$ cat src/rtl/dma_tile_sched.sv
// Read-side DMA tile fetch scheduler: walks TIF maps x TIY rows of one input tile,
// issuing one TIX-word burst per row and waiting for each burst to finish.
module dma_tile_sched #(
    parameter int unsigned TIX      = 14,
    parameter int unsigned TIY      = 14,
    parameter int unsigned TIF      = 8,
    parameter int unsigned ADDR_W   = 32,
    parameter int unsigned STRIDE_W = 24
) (
    input  logic                     clk,
    input  logic                     rst,
    input  logic                     start,
    input  logic [ADDR_W-1:0]        base_addr,
    input  logic [STRIDE_W-1:0]      row_stride,
    input  logic [STRIDE_W-1:0]      map_stride,
    output logic                     req_valid,
    output logic [ADDR_W-1:0]        req_addr,
    output logic [$clog2(TIX+1)-1:0] req_len,
    input  logic                     req_ready,
    input  logic                     burst_done,
    output logic [$clog2(TIY)-1:0]   cur_row,
    output logic [$clog2(TIF)-1:0]   cur_map,
    output logic                     busy,
    output logic                     done
);

    localparam int unsigned LenW = $clog2(TIX + 1);
    localparam int unsigned RowW = $clog2(TIY);
    localparam int unsigned MapW = $clog2(TIF);

    typedef enum logic [1:0] {StIdle, StIssue, StWait, StDone} state_e;

    state_e            state;
    logic [ADDR_W-1:0] row_ptr;
    logic [ADDR_W-1:0] map_ptr;
    logic [ADDR_W-1:0] row_stride_q;
    logic [ADDR_W-1:0] map_stride_q;

    assign req_addr = row_ptr;
    assign req_len  = LenW'(TIX);

    always_ff @(posedge clk) begin
        if (rst) begin
            state        <= StIdle;
            row_ptr      <= '0;
            map_ptr      <= '0;
            row_stride_q <= '0;
            map_stride_q <= '0;
            cur_row      <= '0;
            cur_map      <= '0;
            req_valid    <= 1'b0;
            busy         <= 1'b0;
            done         <= 1'b0;
        end else begin
            done <= 1'b0;
            unique case (state)
                StIdle: begin
                    if (start) begin
                        // Strides are zero-extended (or truncated) to the address width.
                        row_stride_q <= ADDR_W'(row_stride);
                        map_stride_q <= ADDR_W'(map_stride);
                        row_ptr      <= base_addr;
                        map_ptr      <= base_addr;
                        cur_row      <= '0;
                        cur_map      <= '0;
                        req_valid    <= 1'b1;
                        busy         <= 1'b1;
                        state        <= StIssue;
                    end
                end
                StIssue: begin
                    if (req_ready) begin
                        req_valid <= 1'b0;
                        state     <= StWait;
                    end
                end
                StWait: begin
                    if (burst_done) begin
                        if (cur_row != RowW'(TIY - 1)) begin
                            cur_row   <= cur_row + 1'b1;
                            row_ptr   <= row_ptr + row_stride_q;
                            req_valid <= 1'b1;
                            state     <= StIssue;
                        end else if (cur_map != MapW'(TIF - 1)) begin
                            // Next map starts at the advanced map pointer.
                            cur_row   <= '0;
                            cur_map   <= cur_map + 1'b1;
                            map_ptr   <= map_ptr + map_stride_q;
                            row_ptr   <= map_ptr + map_stride_q;
                            req_valid <= 1'b1;
                            state     <= StIssue;
                        end else begin
                            busy  <= 1'b0;
                            done  <= 1'b1;
                            state <= StDone;
                        end
                    end
                end
                StDone: begin
                    state <= StIdle;
                end
                default: begin
                    state <= StIdle;
                end
            endcase
        end
    end

endmodule
$ cat config.mk
export PLATFORM = ihp-sg13g2
export DESIGN_NAME = dma_tile_sched
export DESIGN_NICKNAME = d
export VERILOG_FILES = /design/src/rtl/dma_tile_sched.sv
export SDC_FILE = /design/constraint.sdc
export NUM_CORES = 1
export LEC_CHECK = 0
export ABC_AREA = 1
export BUFFER_PORTS_ARGS = -buffer_cell sg13g2_buf_4
export CAP_MARGIN = 10
export CORE_UTILIZATION = 51
export CTS_CLUSTER_DIAMETER = 80
export CTS_CLUSTER_SIZE = 8
export DETAILED_ROUTE_END_ITERATION = 16
export GPL_TIMING_DRIVEN = 0
export PLACE_DENSITY = 0.83
export SYNTH_ARGS = -nofsm -noshare
export SYNTH_HDL_FRONTEND = slang
export SYNTH_SLANG_ARGS = --single-unit
$ cat constraint.sdc
create_clock -name clk -period 2.9 [get_ports clk]
set_input_delay 0.58 -clock clk [delete_from_list [all_inputs] [get_ports clk]]
set_output_delay 0.58 -clock clk [all_outputs]
set_load 0.005 [all_outputs]
After elaboration in Yosys (flattened, before gate mapping) --
Cells that the tools add are included. W data, S select, Z words.
Word-level totals: output and inout bits 46, bits in registers 124
Operators by class: equality and inequality tests 12, muxes and demuxes 35, reduce and logical (&&, ||, !) cells 10, bitwise gates (word level) 2, add/sub/neg operators 4
Operators by type and width (count):
- $mux W32 | 6
- $pmux W32 S2 | 2
- $add A32 B24 Y32 | 2
- $mux W4 | 4
- $reduce_and A5 Y1 | 3
- $mux W3 | 4
- $ne A2 B2 Y1 const B | 6
- $mux W2 | 5
- $mux W1 | 9
- $pmux W2 S4 | 1
- $pmux W4 S2 | 1
- $ne A3 B3 Y1 const B | 2
- $pmux W3 S2 | 1
- $add A4 B1 Y4 const B | 1
- $eq A2 B2 Y1 const B | 2
- $ne A4 B4 Y1 const B | 1
- $reduce_and A4 Y1 | 1
- $reduce_or A4 Y1 | 1
- $add A3 B1 Y3 const B | 1
- $pmux W1 S3 | 1
- $reduce_and A3 Y1 | 1
- $reduce_bool A3 Y1 | 1
- $eq A2 B1 Y1 const B | 1
- $logic_not A2 Y1 | 1
- 4 further kinds | 5

Logic depth before layout (Yosys ltp) --
Gate-level depths: netlist of run 1.
depth after elaboration 5, gate-level depth with buffers 32, mapped depth without buffers 32

Worst setup path after synthesis of run 1 --
Ideal clock, no wire load.
kind reg2reg, start point register row_ptr[0] (netlist: req_addr[0]), end point register row_ptr[31] (netlist: req_addr[31]), required time 2.781 ns, stages on the path, launching flop included 30, arrival 2.418 ns, buffers on the path 0, setup slack 0.363 ns, cell sequence dfrbpq_1 > nand2_2 > o21ai_1 > nand2_2 > nand2_2 > nand2_2 > nand3_1 > nand3_1 > nand2b_2 > nand3_1 > nand2b_2 > nand3_1 > nand2b_2 > nand3_1 > nand2b_2 > nand3_1 > nand2b_2 > nand3_1 > nand2_2 > nand2_2 > nand2b_2 > nand3_1 > nand2b_2 > nand4_1 > a21oi_2 > nand4_1 > nand2b_2 > nand3_1 > nor2b_2 > nor2_2
Between the ends: word-level cells in the longest chain between the ends 4
RTL lines:
- from (decl) | RTL line 34 | logic [ADDR_W-1:0] row_ptr;
- from (signal assigned) | RTL line 62 | row_ptr <= base_addr;
- from (signal assigned) | RTL line 81 | row_ptr <= row_ptr + row_stride_q;
- from (signal assigned) | RTL line 89 | row_ptr <= map_ptr + map_stride_q;
- $add A32 B24 Y32 | RTL line 81
- $mux W32 | RTL line 79 | if (cur_row != RowW'(TIY - 1)) begin
- $mux W32 | RTL line 78 | if (burst_done) begin
- $pmux W32 S2 | RTL line 56 | unique case (state)
No other way between the ends. The select of a mux whose other input is x is not followed. A chain may end at the register's enable or synchronous reset.

Final worst setup path of run 1 --
start point register row_ptr[1] (netlist: req_addr[1]), end point register row_ptr[28] (netlist: req_addr[28])
The elaborated chain is that of the path after synthesis.

==> results of run 1 <==
-- worst paths after layout --
kind                      end  depth (start not counted)  slack, ns
min reg2reg  row_stride_q[16]                          2       0.30
max reg2reg      req_addr[28]                         32      -0.33
min          row_stride_q[16]                          2       0.30
max              req_addr[28]                         32      -0.33
-- sequential cells by signal, indices dropped and copies added (netlist names), 2 cells and up --
register and count:
req_addr 32, cur_row 4, map_ptr 32, state 2
map_stride_q 24, row_stride_q 24, cur_map 3
-- layout by cell type (no fill, tap or decap), types with 6 or more instances in the layout --
master    instances
nand3b_1         10
o21ai_1         111
a221oi_1         28
nand2_2          33
tiehi           127
buf_2            10
buf_1           195
a22oi_1           7
a21oi_2           8
inv_1           124
nand2_1         155
nor2_1           71
xnor2_1          19
nand2b_1         34
nand2b_2          8
a21oi_1         155
dfrbpq_1        120
nor2b_1          25
buf_8            34
nor3_1           11
and2_1            8
buf_4           127
buf_16           16
xor2_1           16
nand3_1          45
nor2_2            6
-- worst register-to-register path: cells and delay by family (launching register included) --
kind	cells	stage delay, ns
buf+inv	3	0.37
compound gates	3	0.36
simple gates	25	2.02
xor+xnor	1	0.13
flops	1	0.25
-- metrics by stage --
stage                     util, %  TNS, ns  setup slack [ns]  std cells  hold WS (ns)
after global routing         73.0    -6.57            -0.568       1529         0.310
after floorplan                 -        0             0.363       1198         0.276
after global placement       62.7        0            0.0280       1323         0.290
after detailed placement     64.1    -2.67            -0.182       1374         0.297
after CTS                    71.2  -0.0187           -0.0187       1481         0.304
final                        73.0    -2.84            -0.335       1529         0.303
-- repair_timing --
action | in CTS | in global routing
setup endpoints to repair | 28 | 36
pin swaps | 3 | 28
setup buffers | 54 | 60
gates cloned | 0 | 0
hold buffers | 0 | 0
gates resized for setup | 5 | 33
-- power by group through the flow --
stage / combinational (uW) / sequential [uW] / clock (uW)
2_1_floorplan: 1420 / 3170 / 0
3_3_place_gp: 2110 / 3230 / 0
3_5_place_dp: 2320 / 3250 / 0
4_1_cts: 2380 / 3240 / 2310
5_1_grt: 2760 / 3290 / 2410
6_report: 2540 / 3250 / 2320
-- kinds of logic (layout without fill, tap and decap cells) --
| kind of cell | count (synthesis) | in the layout | share of synthesized area, % |
|---|---|---|---|
| buffers and inverters | 177 | 508 | 7.51 |
| DFF | 124 | 124 | 42.6 |
| xor gates and xnor gates | 35 | 35 | 3.56 |
| other | 2 | 128 | 0.102 |
| muxes | 1 | 1 | 0.127 |
| and+or+nand+nor | 422 | 422 | 25.0 |
| AOI/OAI and AO/OA | 311 | 311 | 21.1 |
-- layer usage --
metal / GRT usage [%] / up-vias / wire [um]
Metal1: - / 4452 / -
Metal2: 32.2 / 4062 / 19600
Metal3: 21.3 / 529 / 18400
Metal4: 1.66 / 31 / 3900
Metal5: 0.0845 / - / 316
-- layout make-up --
cell class,instances,area share (%)
clock inverter,4,0.110
tie,128,4.70
buffer,55,2.06
sequential,124,30.8
timing repair buffer,278,15.0
multi-input combinational,769,36.4
inverter,122,3.38
clock buffer,49,7.61
==> reports/results.ini, run 1 <==
[routing]
vias = 9074
firstDrtPassIters = 5
drc = 0
avgRoutedWirePerCell_um = 27.6
drt_iter0_drc = 746
routed_wl_um = 42200
antenna_left = 0
avgViaCountPerCell = 5.93

[yosys]
synth_top_area_share_pct = 42.6
synth.top_cells.by_count = nand2_1, a21oi_1, dfrbpq_1
yosys.cell_types.count = 32
avgSynthCellArea_um2 = 13.3
synthTopCellsByArea = dfrbpq_1, a21oi_1, nand2_1
yosys_register_bits = 124
synth_most_common_cell = nand2_1
syn_inst = 1072
ys_warn_count = 1
ys_seq_area_share_pct = 42.6
syn_area_mm2 = 0.0143
synth_area_leader_cell = dfrbpq_1
synthFlopType = dfrbpq_1

[cells_and_area]
diodes = 0
regArea_mm2 = 0.00608
multi_input_area_mm2 = 0.00719
drive_gt1_share_pct = 16.5
area.growth.synth_to_final_pct = 38.6
nets = 1612
final_cell_area_mm2 = 0.0198
num-fill-cells = 1286

[global_route]
grt_pass1_wl_um = 61900
first_global_vias = 8679
overflow = 0
antenna_found_initial = 0
grt_usage_pct = 13.5
grt_max_degree = 17

[critical_path]
startpoint = req_addr[1]
regToRegStartpoint = req_addr[1]
critPathArrivalTime_ns = 3.49
cpPeakStageDelay_ns = 0.25
cp_data_required_time_ns = 3.15
critPathBufInv = 3
crit_family = simple AND/OR/NAND/NOR gates
cp-end-kind = flop
start_kind = flop
slowest_stage = dfrbpq_1
path_class = reg -> reg
crit_fanout = 4
crit_top_cell = nand3_1

[power_and_ir_drop]
intPower_uw = 5590
pwr-share-comb_pct = 31.3
p_switching_uw = 2510
power.ir.vdd_worst_mv = 9.35
cellPowerDensity_mw_per_mm2 = 410
sw_frac_of_total_pct = 31.0
seqPwrFrac_pct = 40.1
clkPwrFrac_pct = 28.6
total_power_uw = 8100
p_leak_uw = 0.597

[job]
timing.max_cap.violations = 0

[timing]
fin_ws_ns = -0.335
rsz0062_at_grt = yes
drv_fanout = 1
period_needed_ns = 3.23
slew_headroom_pct = 86.1
setup_violations = 15
drv_slew = 0
hold_violations = 0
tightest_slew_ns = 0.348
post-route-period-util_pct = 112
fmax_mhz = 309
finClkSkew_ns = 0.0323

[die]
row_count = 43
core_mm2 = 0.0271
ios = 131
die_h_um = 202
start_util_pct = 52.7
taps = 0
die_w_um = 202
die_area_mm2 = 0.0409

[clock_network]
clk_path_buf_depth = 3
clock_sinks = 124
cts_tree = built
cts_buffers = 49
clkLatencyLatePin_ns = 0.39
h-tree-depth = 5
cts.clk_slew.worst_paths_ns = 0.03
cts_root_buffer = buf_8

[status]
failed_checks = fanout limit, setup timing
status = finished, violations left

[placed_design]
port_buffers = 125
placed_area_mm2 = 0.0174
gp_congestion = 0.523
dp_hpwl_um = 32100

[worst_hold_path]
hold_path.class = reg -> reg
min-delay-start = row_stride_q[16]

(Power assumes the default switching activity.)
==> run 2, diff against run 1 <==
ABC_AREA = not set   (was 1)
CORE_UTILIZATION = 35   (was 51)
PLACE_DENSITY = 0.62   (was 0.83)
SLEW_MARGIN = 25   (was not set)
==> run 2 against run 1 <==
Final cell count is 5.2% higher. Clock skew is 0.023 ns lower. Sequential power is 22% lower. Final area is 6.4% higher. Sequential cell count stayed put. Hold slack worse by 0.0050 ns. Synthesized cell count is 16% higher. Global-route usage is 3.0 points lower. Highest routed layer unchanged. The flow finishes with violations (fanout limit). Maximum frequency is 23% higher.
==> reports/results.ini, run 2 <==
[status]
status = finished, violations left
failed_checks = fanout limit

[clock_network]
cts_tree = built
postCtsHoldBufs = 0  ; unchanged
cts_resized = 0  ; -5
cts_buffers = 49  ; unchanged
postCtsSetupBuffers = 0  ; -100%
cts_root_buffer = buf_8
clock_sinks = 124  ; unchanged
h-tree-depth = 5  ; unchanged
clkLatencyLatePin_ns = 0.38  ; about the same
cts.clk_slew.worst_paths_ns = 0.02  ; about the same
clk_path_buf_depth = 3  ; unchanged

[placed_design]
port_buffers = 125  ; unchanged
dp_cells = 1555  ; +13%
dp_hpwl_um = 40500  ; +26%
placed_area_mm2 = 0.0195  ; +12%
place_ws_ns = 0.349  ; +0.531 ns
gp_congestion = 0.508  ; -2.9%

[timing]
tightest_slew_ns = 0.353  ; +0.00537 ns
rsz0062_at_grt = no
setup_violations = 0  ; -15
fin_tns_setup_ns = 0  ; +2.84 ns
finClkSkew_ns = 0.00963  ; -0.0226 ns
post-route-period-util_pct = 90.4  ; -21 points
fmax_mhz = 381  ; +23%
drv_slew = 0  ; unchanged
drv_fanout = 1  ; unchanged
hold_violations = 0  ; unchanged
fin_ws_ns = 0.277  ; +0.612 ns
period_needed_ns = 2.62  ; -0.612 ns
slew_headroom_pct = 85.9  ; -0.21 points

[routing]
avgViaCountPerCell = 6.00  ; +1.2%
wl_metal2_um = 23800  ; +21%
drt_iter0_drc = 623  ; -16%
routed_wl_um = 49800  ; +18%
firstDrtPassIters = 5  ; unchanged
avgRoutedWirePerCell_um = 31.0  ; +12%
antenna_left = 0  ; unchanged
wl_metal4_um = 2540  ; -35%
drc = 0  ; unchanged
vias = 9656  ; +6.4%
route.metal3.wl_um = 23300  ; +27%

[critical_path]
cpPeakStageDelay_ns = 0.28  ; +0.03 ns
cp-end-kind = flop
cp_data_required_time_ns = 3.14  ; about the same
crit_top_cell = buf_1
cp_cell_sequence = buf_1 -> nor2b_1 -> nand3_1 -> buf_1 -> o21ai_1 -> o21ai_1 -> nor2b_1 -> buf_1 -> buf_1 -> buf_1 -> buf_1 -> buf_1 -> buf_1 -> nand2b_1 -> a21oi_1
path_class = reg -> reg
critPathArrivalTime_ns = 2.86  ; -0.63 ns
crit_fanout = 8  ; +4
slowest_stage = buf_1
start_kind = flop

[yosys]
synthSimpleGateAreaFrac_pct = 24.5  ; -0.51 points
yosys.cell_types.count = 33  ; +3.1%
synth_most_common_cell = nand2_1
synth_comb_area_leader = simple AND/OR/NAND/NOR gates
synth-xor-area-share_pct = 8.17  ; +4.6 points
avgSynthCellArea_um2 = 13.1  ; -1.4%
synthTopCellsByArea = dfrbpq_1, nand2_1, a21oi_1
ys_warn_count = 1  ; unchanged
synthMuxAreaShare_pct = 0.222  ; +0.095 points
ys_seq_area_share_pct = 37.2  ; -5.5 points
synth_top_area_share_pct = 37.2  ; -5.5 points
syn_area_mm2 = 0.0164  ; +15%
syn_inst = 1247  ; +16%
yosys_register_bits = 124  ; unchanged
synthFlopType = dfrbpq_1
synth.top_cells.by_count = nand2_1, a21oi_1, nor2_1
synth_compound_area_share_pct = 22.5  ; +1.4 points
synth_area_leader_cell = dfrbpq_1

[global_route]
first_global_vias = 9629  ; +11%
overflow = 0  ; unchanged
globalRoutemetal2Util_pct = 24.4  ; -7.7 points
antenna_found_initial = 0  ; unchanged
metal4_usage_pct = 0.343  ; -1.3 points
use_metal3_pct = 17.8  ; -3.5 points
grt_usage_pct = 10.5  ; -3.0 points
grt_max_degree = 17  ; unchanged
busiest_layer = Metal2
grt_pass1_wl_um = 73200  ; +18%

[die]
core_mm2 = 0.0456  ; +69%
die_area_mm2 = 0.0631  ; +54%
ios = 131  ; unchanged
die_h_um = 251  ; +24%
start_util_pct = 35.8  ; -17 points
die_w_um = 251  ; +24%
taps = 0  ; unchanged
row_count = 56  ; +30%

[cells_and_area]
num-fill-cells = 2860  ; +120%
final_cell_area_mm2 = 0.0210  ; +6.4%
nets = 1691  ; +4.9%
mostFrequentLayoutCells = nand2_1, buf_1, a21oi_1
instances_no_fill = 1608  ; +5.2%
diodes = 0  ; unchanged
drive_gt1_share_pct = 12.6  ; -3.9 points
area.growth.synth_to_final_pct = 28.5
final_common_cell = nand2_1

[power_and_ir_drop]
power.ir.vdd_worst_mv = 4.65  ; -50%
total_power_uw = 5680  ; -30%
p_leak_uw = 1.64  ; +170%
cellPowerDensity_mw_per_mm2 = 270  ; -34%

[job]
timing.max_cap.violations = 0  ; unchanged

[worst_hold_path]
hold_path.class = reg -> reg

run 2: cell types whose count changed after synthesis, sizes merged, moves of 15 or more:
cell	change
nor2b	-17
inv	-78
nor3	+22
nor2	+55
buf	+69
a21o	+21
a22oi	+38
xnor2	+42
xor2	+15
nand2b	-21
run 2: cell families (layout without fill, tap and decap cells):
logic type / count (synthesis) / count (layout)
compound gates: 367 / 367
mux: 2 / 2
other cells: 2 / 128
xor+xnor: 92 / 92
flops: 124 / 124
buf+inv: 168 / 403
simple gates: 492 / 492
run 2: layout make-up:
class,instances,area (um^2),area share (%)
clock inverters,4,21.8,0.104
flip-flops and latches,124,6070,28.9
plain buffers,124,973,4.63
repair buffers,182,2230,10.6
multi-input cells,953,9050,43.1
inverters,44,240,1.14
tie cells,128,929,4.42
clock buffers,49,1500,7.16
run 2: through the flow:
stage                     util [%]  hold WS [ns]
after global placement        41.8         0.289
final                         46.1         0.298
after floorplan                  -         0.278
after CTS                     46.1         0.306
after global routing          46.1         0.327
after detailed placement      42.7         0.298
run 2: metal layers:
metal | vias up | share of wire, %
Metal5 | - | 0.25
Metal4 | 13 | 5.1
Metal3 | 322 | 47
Metal2 | 4391 | 48
Metal1 | 4930 | -
run 2: critical path: cells and delay by family (launching register included):
kind                   cells  cell delay [ns]
AOI/OAI and AO/OA          3             0.29
buffers and inverters      8             1.58
DFF                        1             0.18
and+or+nand+nor            4             0.41
run 2: where the power goes:
group,internal (uW),switching (uW)
sequential,2470,79.8
clock,1640,703
combinational,318,470
total,4420,1250
run 2: path summary, 6_finish.rpt:
kind                      to  slack (ns)             from  cells past startpoint
max reg2reg     req_addr[10]        0.28       cur_row[0]                     15
min reg2reg  row_stride_q[4]        0.30  row_stride_q[4]                      2
max             req_addr[10]        0.28       cur_row[0]                     15
min          row_stride_q[4]        0.30  row_stride_q[4]                      2
==> run 3, diff against run 2 <==
CORE_ASPECT_RATIO = 2   (was not set)
==> run 3 against run 2 <==
Wire length is 1.3% higher. Highest routed layer unchanged. Clock skew grew 0.00055 ns. The flow still finishes with violations (fanout limit). Sequential share of layout area decreased by 0.96 points. Critical path depth did not move. Die area grew 1.5%. Hold slack improved by 0.011 ns. Via count is 3.9% higher.
==> reports/results.ini, run 3 (synthesis gave the netlist of run 2 again) <==
[placed_design]
dp_hpwl_um = 41700  ; +3.1%
place_ws_ns = 0.239  ; -0.109 ns
port_buffers = 125  ; unchanged
gp_congestion = 0.515  ; +1.5%
placed_area_mm2 = 0.0195  ; unchanged

[global_route]
grt_usage_pct = 10.5  ; about the same
grt_max_degree = 17  ; unchanged
overflow = 0  ; unchanged
grt_pass1_wl_um = 72200  ; -1.3%
first_global_vias = 9445  ; -1.9%
antenna_found_initial = 0  ; unchanged

[critical_path]
critPathBufInv = 8  ; unchanged
crit_top_cell = buf_1
start_kind = flop
crit_fanout = 8  ; unchanged
critPathArrivalTime_ns = 2.92  ; +0.06 ns
crit_family = buffers and inverters
path_class = reg -> reg
cp-end-kind = flop
slowest_stage = buf_1
cp_cell_sequence = buf_1 -> nor2b_1 -> nand3_1 -> buf_1 -> o21ai_1 -> o21ai_1 -> nor2b_1 -> buf_1 -> buf_1 -> buf_1 -> buf_1 -> buf_1 -> buf_1 -> nor2_1 -> nor3_1
cpPeakStageDelay_ns = 0.31  ; +0.03 ns
cp_data_required_time_ns = 3.05  ; -0.09 ns

[timing]
whs_ns = 0.309  ; +0.0108 ns
hold_violations = 0  ; unchanged
drv_fanout = 1  ; unchanged
setup_violations = 0  ; unchanged
tightest_slew_ns = 0.354  ; +0.000955 ns
fmax_mhz = 361  ; -5.2%
fin_tns_setup_ns = 0  ; unchanged
drv_slew = 0  ; unchanged
period_needed_ns = 2.77  ; +0.145 ns
slew_headroom_pct = 85.9  ; about the same
fin_ws_ns = 0.132  ; -0.145 ns
rsz0062_at_grt = no
post-route-period-util_pct = 95.4  ; +5.0 points
finClkSkew_ns = 0.0102  ; +0.000549 ns

[routing]
routed_wl_um = 50400  ; +1.3%
route.metal3.wl_um = 17700  ; -24%
avgRoutedWirePerCell_um = 31.4  ; +1.3%
firstDrtPassIters = 5  ; unchanged
drc = 0  ; unchanged
avgViaCountPerCell = 6.24  ; +3.9%
wl_metal4_um = 6310  ; +150%
drt_iter0_drc = 739  ; +19%
vias = 10000  ; +3.9%
wl_metal2_um = 26400  ; +11%
antenna_left = 0  ; unchanged

[power_and_ir_drop]
p_leak_uw = 1.64  ; -0.22%
total_power_uw = 6620  ; +17%
cellPowerDensity_mw_per_mm2 = 305  ; +13%
power.ir.vdd_worst_mv = 7.08  ; +52%

[status]
failed_checks = fanout limit
status = finished, violations left

[die]
row_count = 80  ; +43%
die_w_um = 188  ; -25%
ios = 131  ; unchanged
die_area_mm2 = 0.0640  ; +1.5%
taps = 0  ; unchanged
core_mm2 = 0.0460  ; +0.86%
die_h_um = 341  ; +36%
start_util_pct = 35.5  ; -0.31 points

[job]
timing.max_cap.violations = 0  ; unchanged

[clock_network]
clkLatencyLatePin_ns = 0.30  ; -0.08 ns
cts.clk_slew.worst_paths_ns = 0.02  ; about the same
cts_root_buffer = buf_16
h-tree-depth = 5  ; unchanged
clk_path_buf_depth = 3  ; unchanged
postCtsHoldBufs = 0  ; unchanged
cts_tree = built
clock_sinks = 124  ; unchanged
cts_buffers = 49  ; unchanged

[cells_and_area]
diodes = 0  ; unchanged
nets = 1691  ; unchanged
area.growth.synth_to_final_pct = 32.9
drive_gt1_share_pct = 12.6  ; unchanged
final_cell_area_mm2 = 0.0217  ; +3.4%
mostFrequentLayoutCells = nand2_1, buf_1, a21oi_1
final_common_cell = nand2_1
num-fill-cells = 2874  ; +0.49%

[worst_hold_path]
hold_path.class = reg -> reg

-- run 3: changes by cell type in the layout (fill, tap and decap cells not counted) --
| cell | previous run | this run |
|---|---|---|
| buf_16 | 16 | 49 |
| buf_8 | 33 | 0 |
-- run 3: worst paths after layout --
| path | startpoint | to | slack, ns | cells past startpoint |
|---|---|---|---|---|
| hold reg to reg | row_stride_q[4] | row_stride_q[4] | 0.31 | 2 |
| setup / recovery | cur_row[0] | req_addr[0] | 0.13 | 15 |
| setup reg to reg | cur_row[0] | req_addr[0] | 0.13 | 15 |
| hold / removal | row_stride_q[4] | row_stride_q[4] | 0.31 | 2 |
-- run 3: area by class of cell --
class / instances / area (um^2) / area share [%]
timing repair buffer: 182 / 2230 / 10.2
inverter: 44 / 240 / 1.10
buffer: 124 / 973 / 4.47
tie: 128 / 929 / 4.27
clock buffer: 49 / 2220 / 10.2
sequential: 124 / 6070 / 27.9
clock inverter: 4 / 21.8 / 0.100
multi-input combinational: 953 / 9050 / 41.6
-- run 3: metrics by stage --
step	utilization, %	instances
2_1_floorplan	-	1373
3_3_place_gp	41.5	1498
3_5_place_dp	42.4	1555
4_1_cts	47.2	1608
5_1_grt	47.2	1608
6_report	47.2	1608
-- run 3: tightest hold or removal path: stages (launching register included) --
cell and delay [ns]:
dfrbpq_1 0.18, nand2_1 0.04, a21oi_1 0.06
-- run 3: repair_timing --
item / 4_1_cts / 5_1_grt
setup buffers: 0 / 0
endpoints found under the setup margin: 0 / 1
resized for setup: 0 / 0
-- run 3: metal layers --
layer | vias up | part of all wire (%) | GRT usage (%)
Metal5 | - | 0.093 | 0
Metal4 | 13 | 13 | 3.04
Metal3 | 513 | 35 | 12.9
Metal2 | 4555 | 52 | 28.1
Metal1 | 4949 | - | -
-- run 3: power by group --
group	switching, uW	internal, uW	total, uW
Clock	845	2450	3290
Combinational	465	318	783
Sequential	74.3	2470	2540
Total	1380	5230	6620
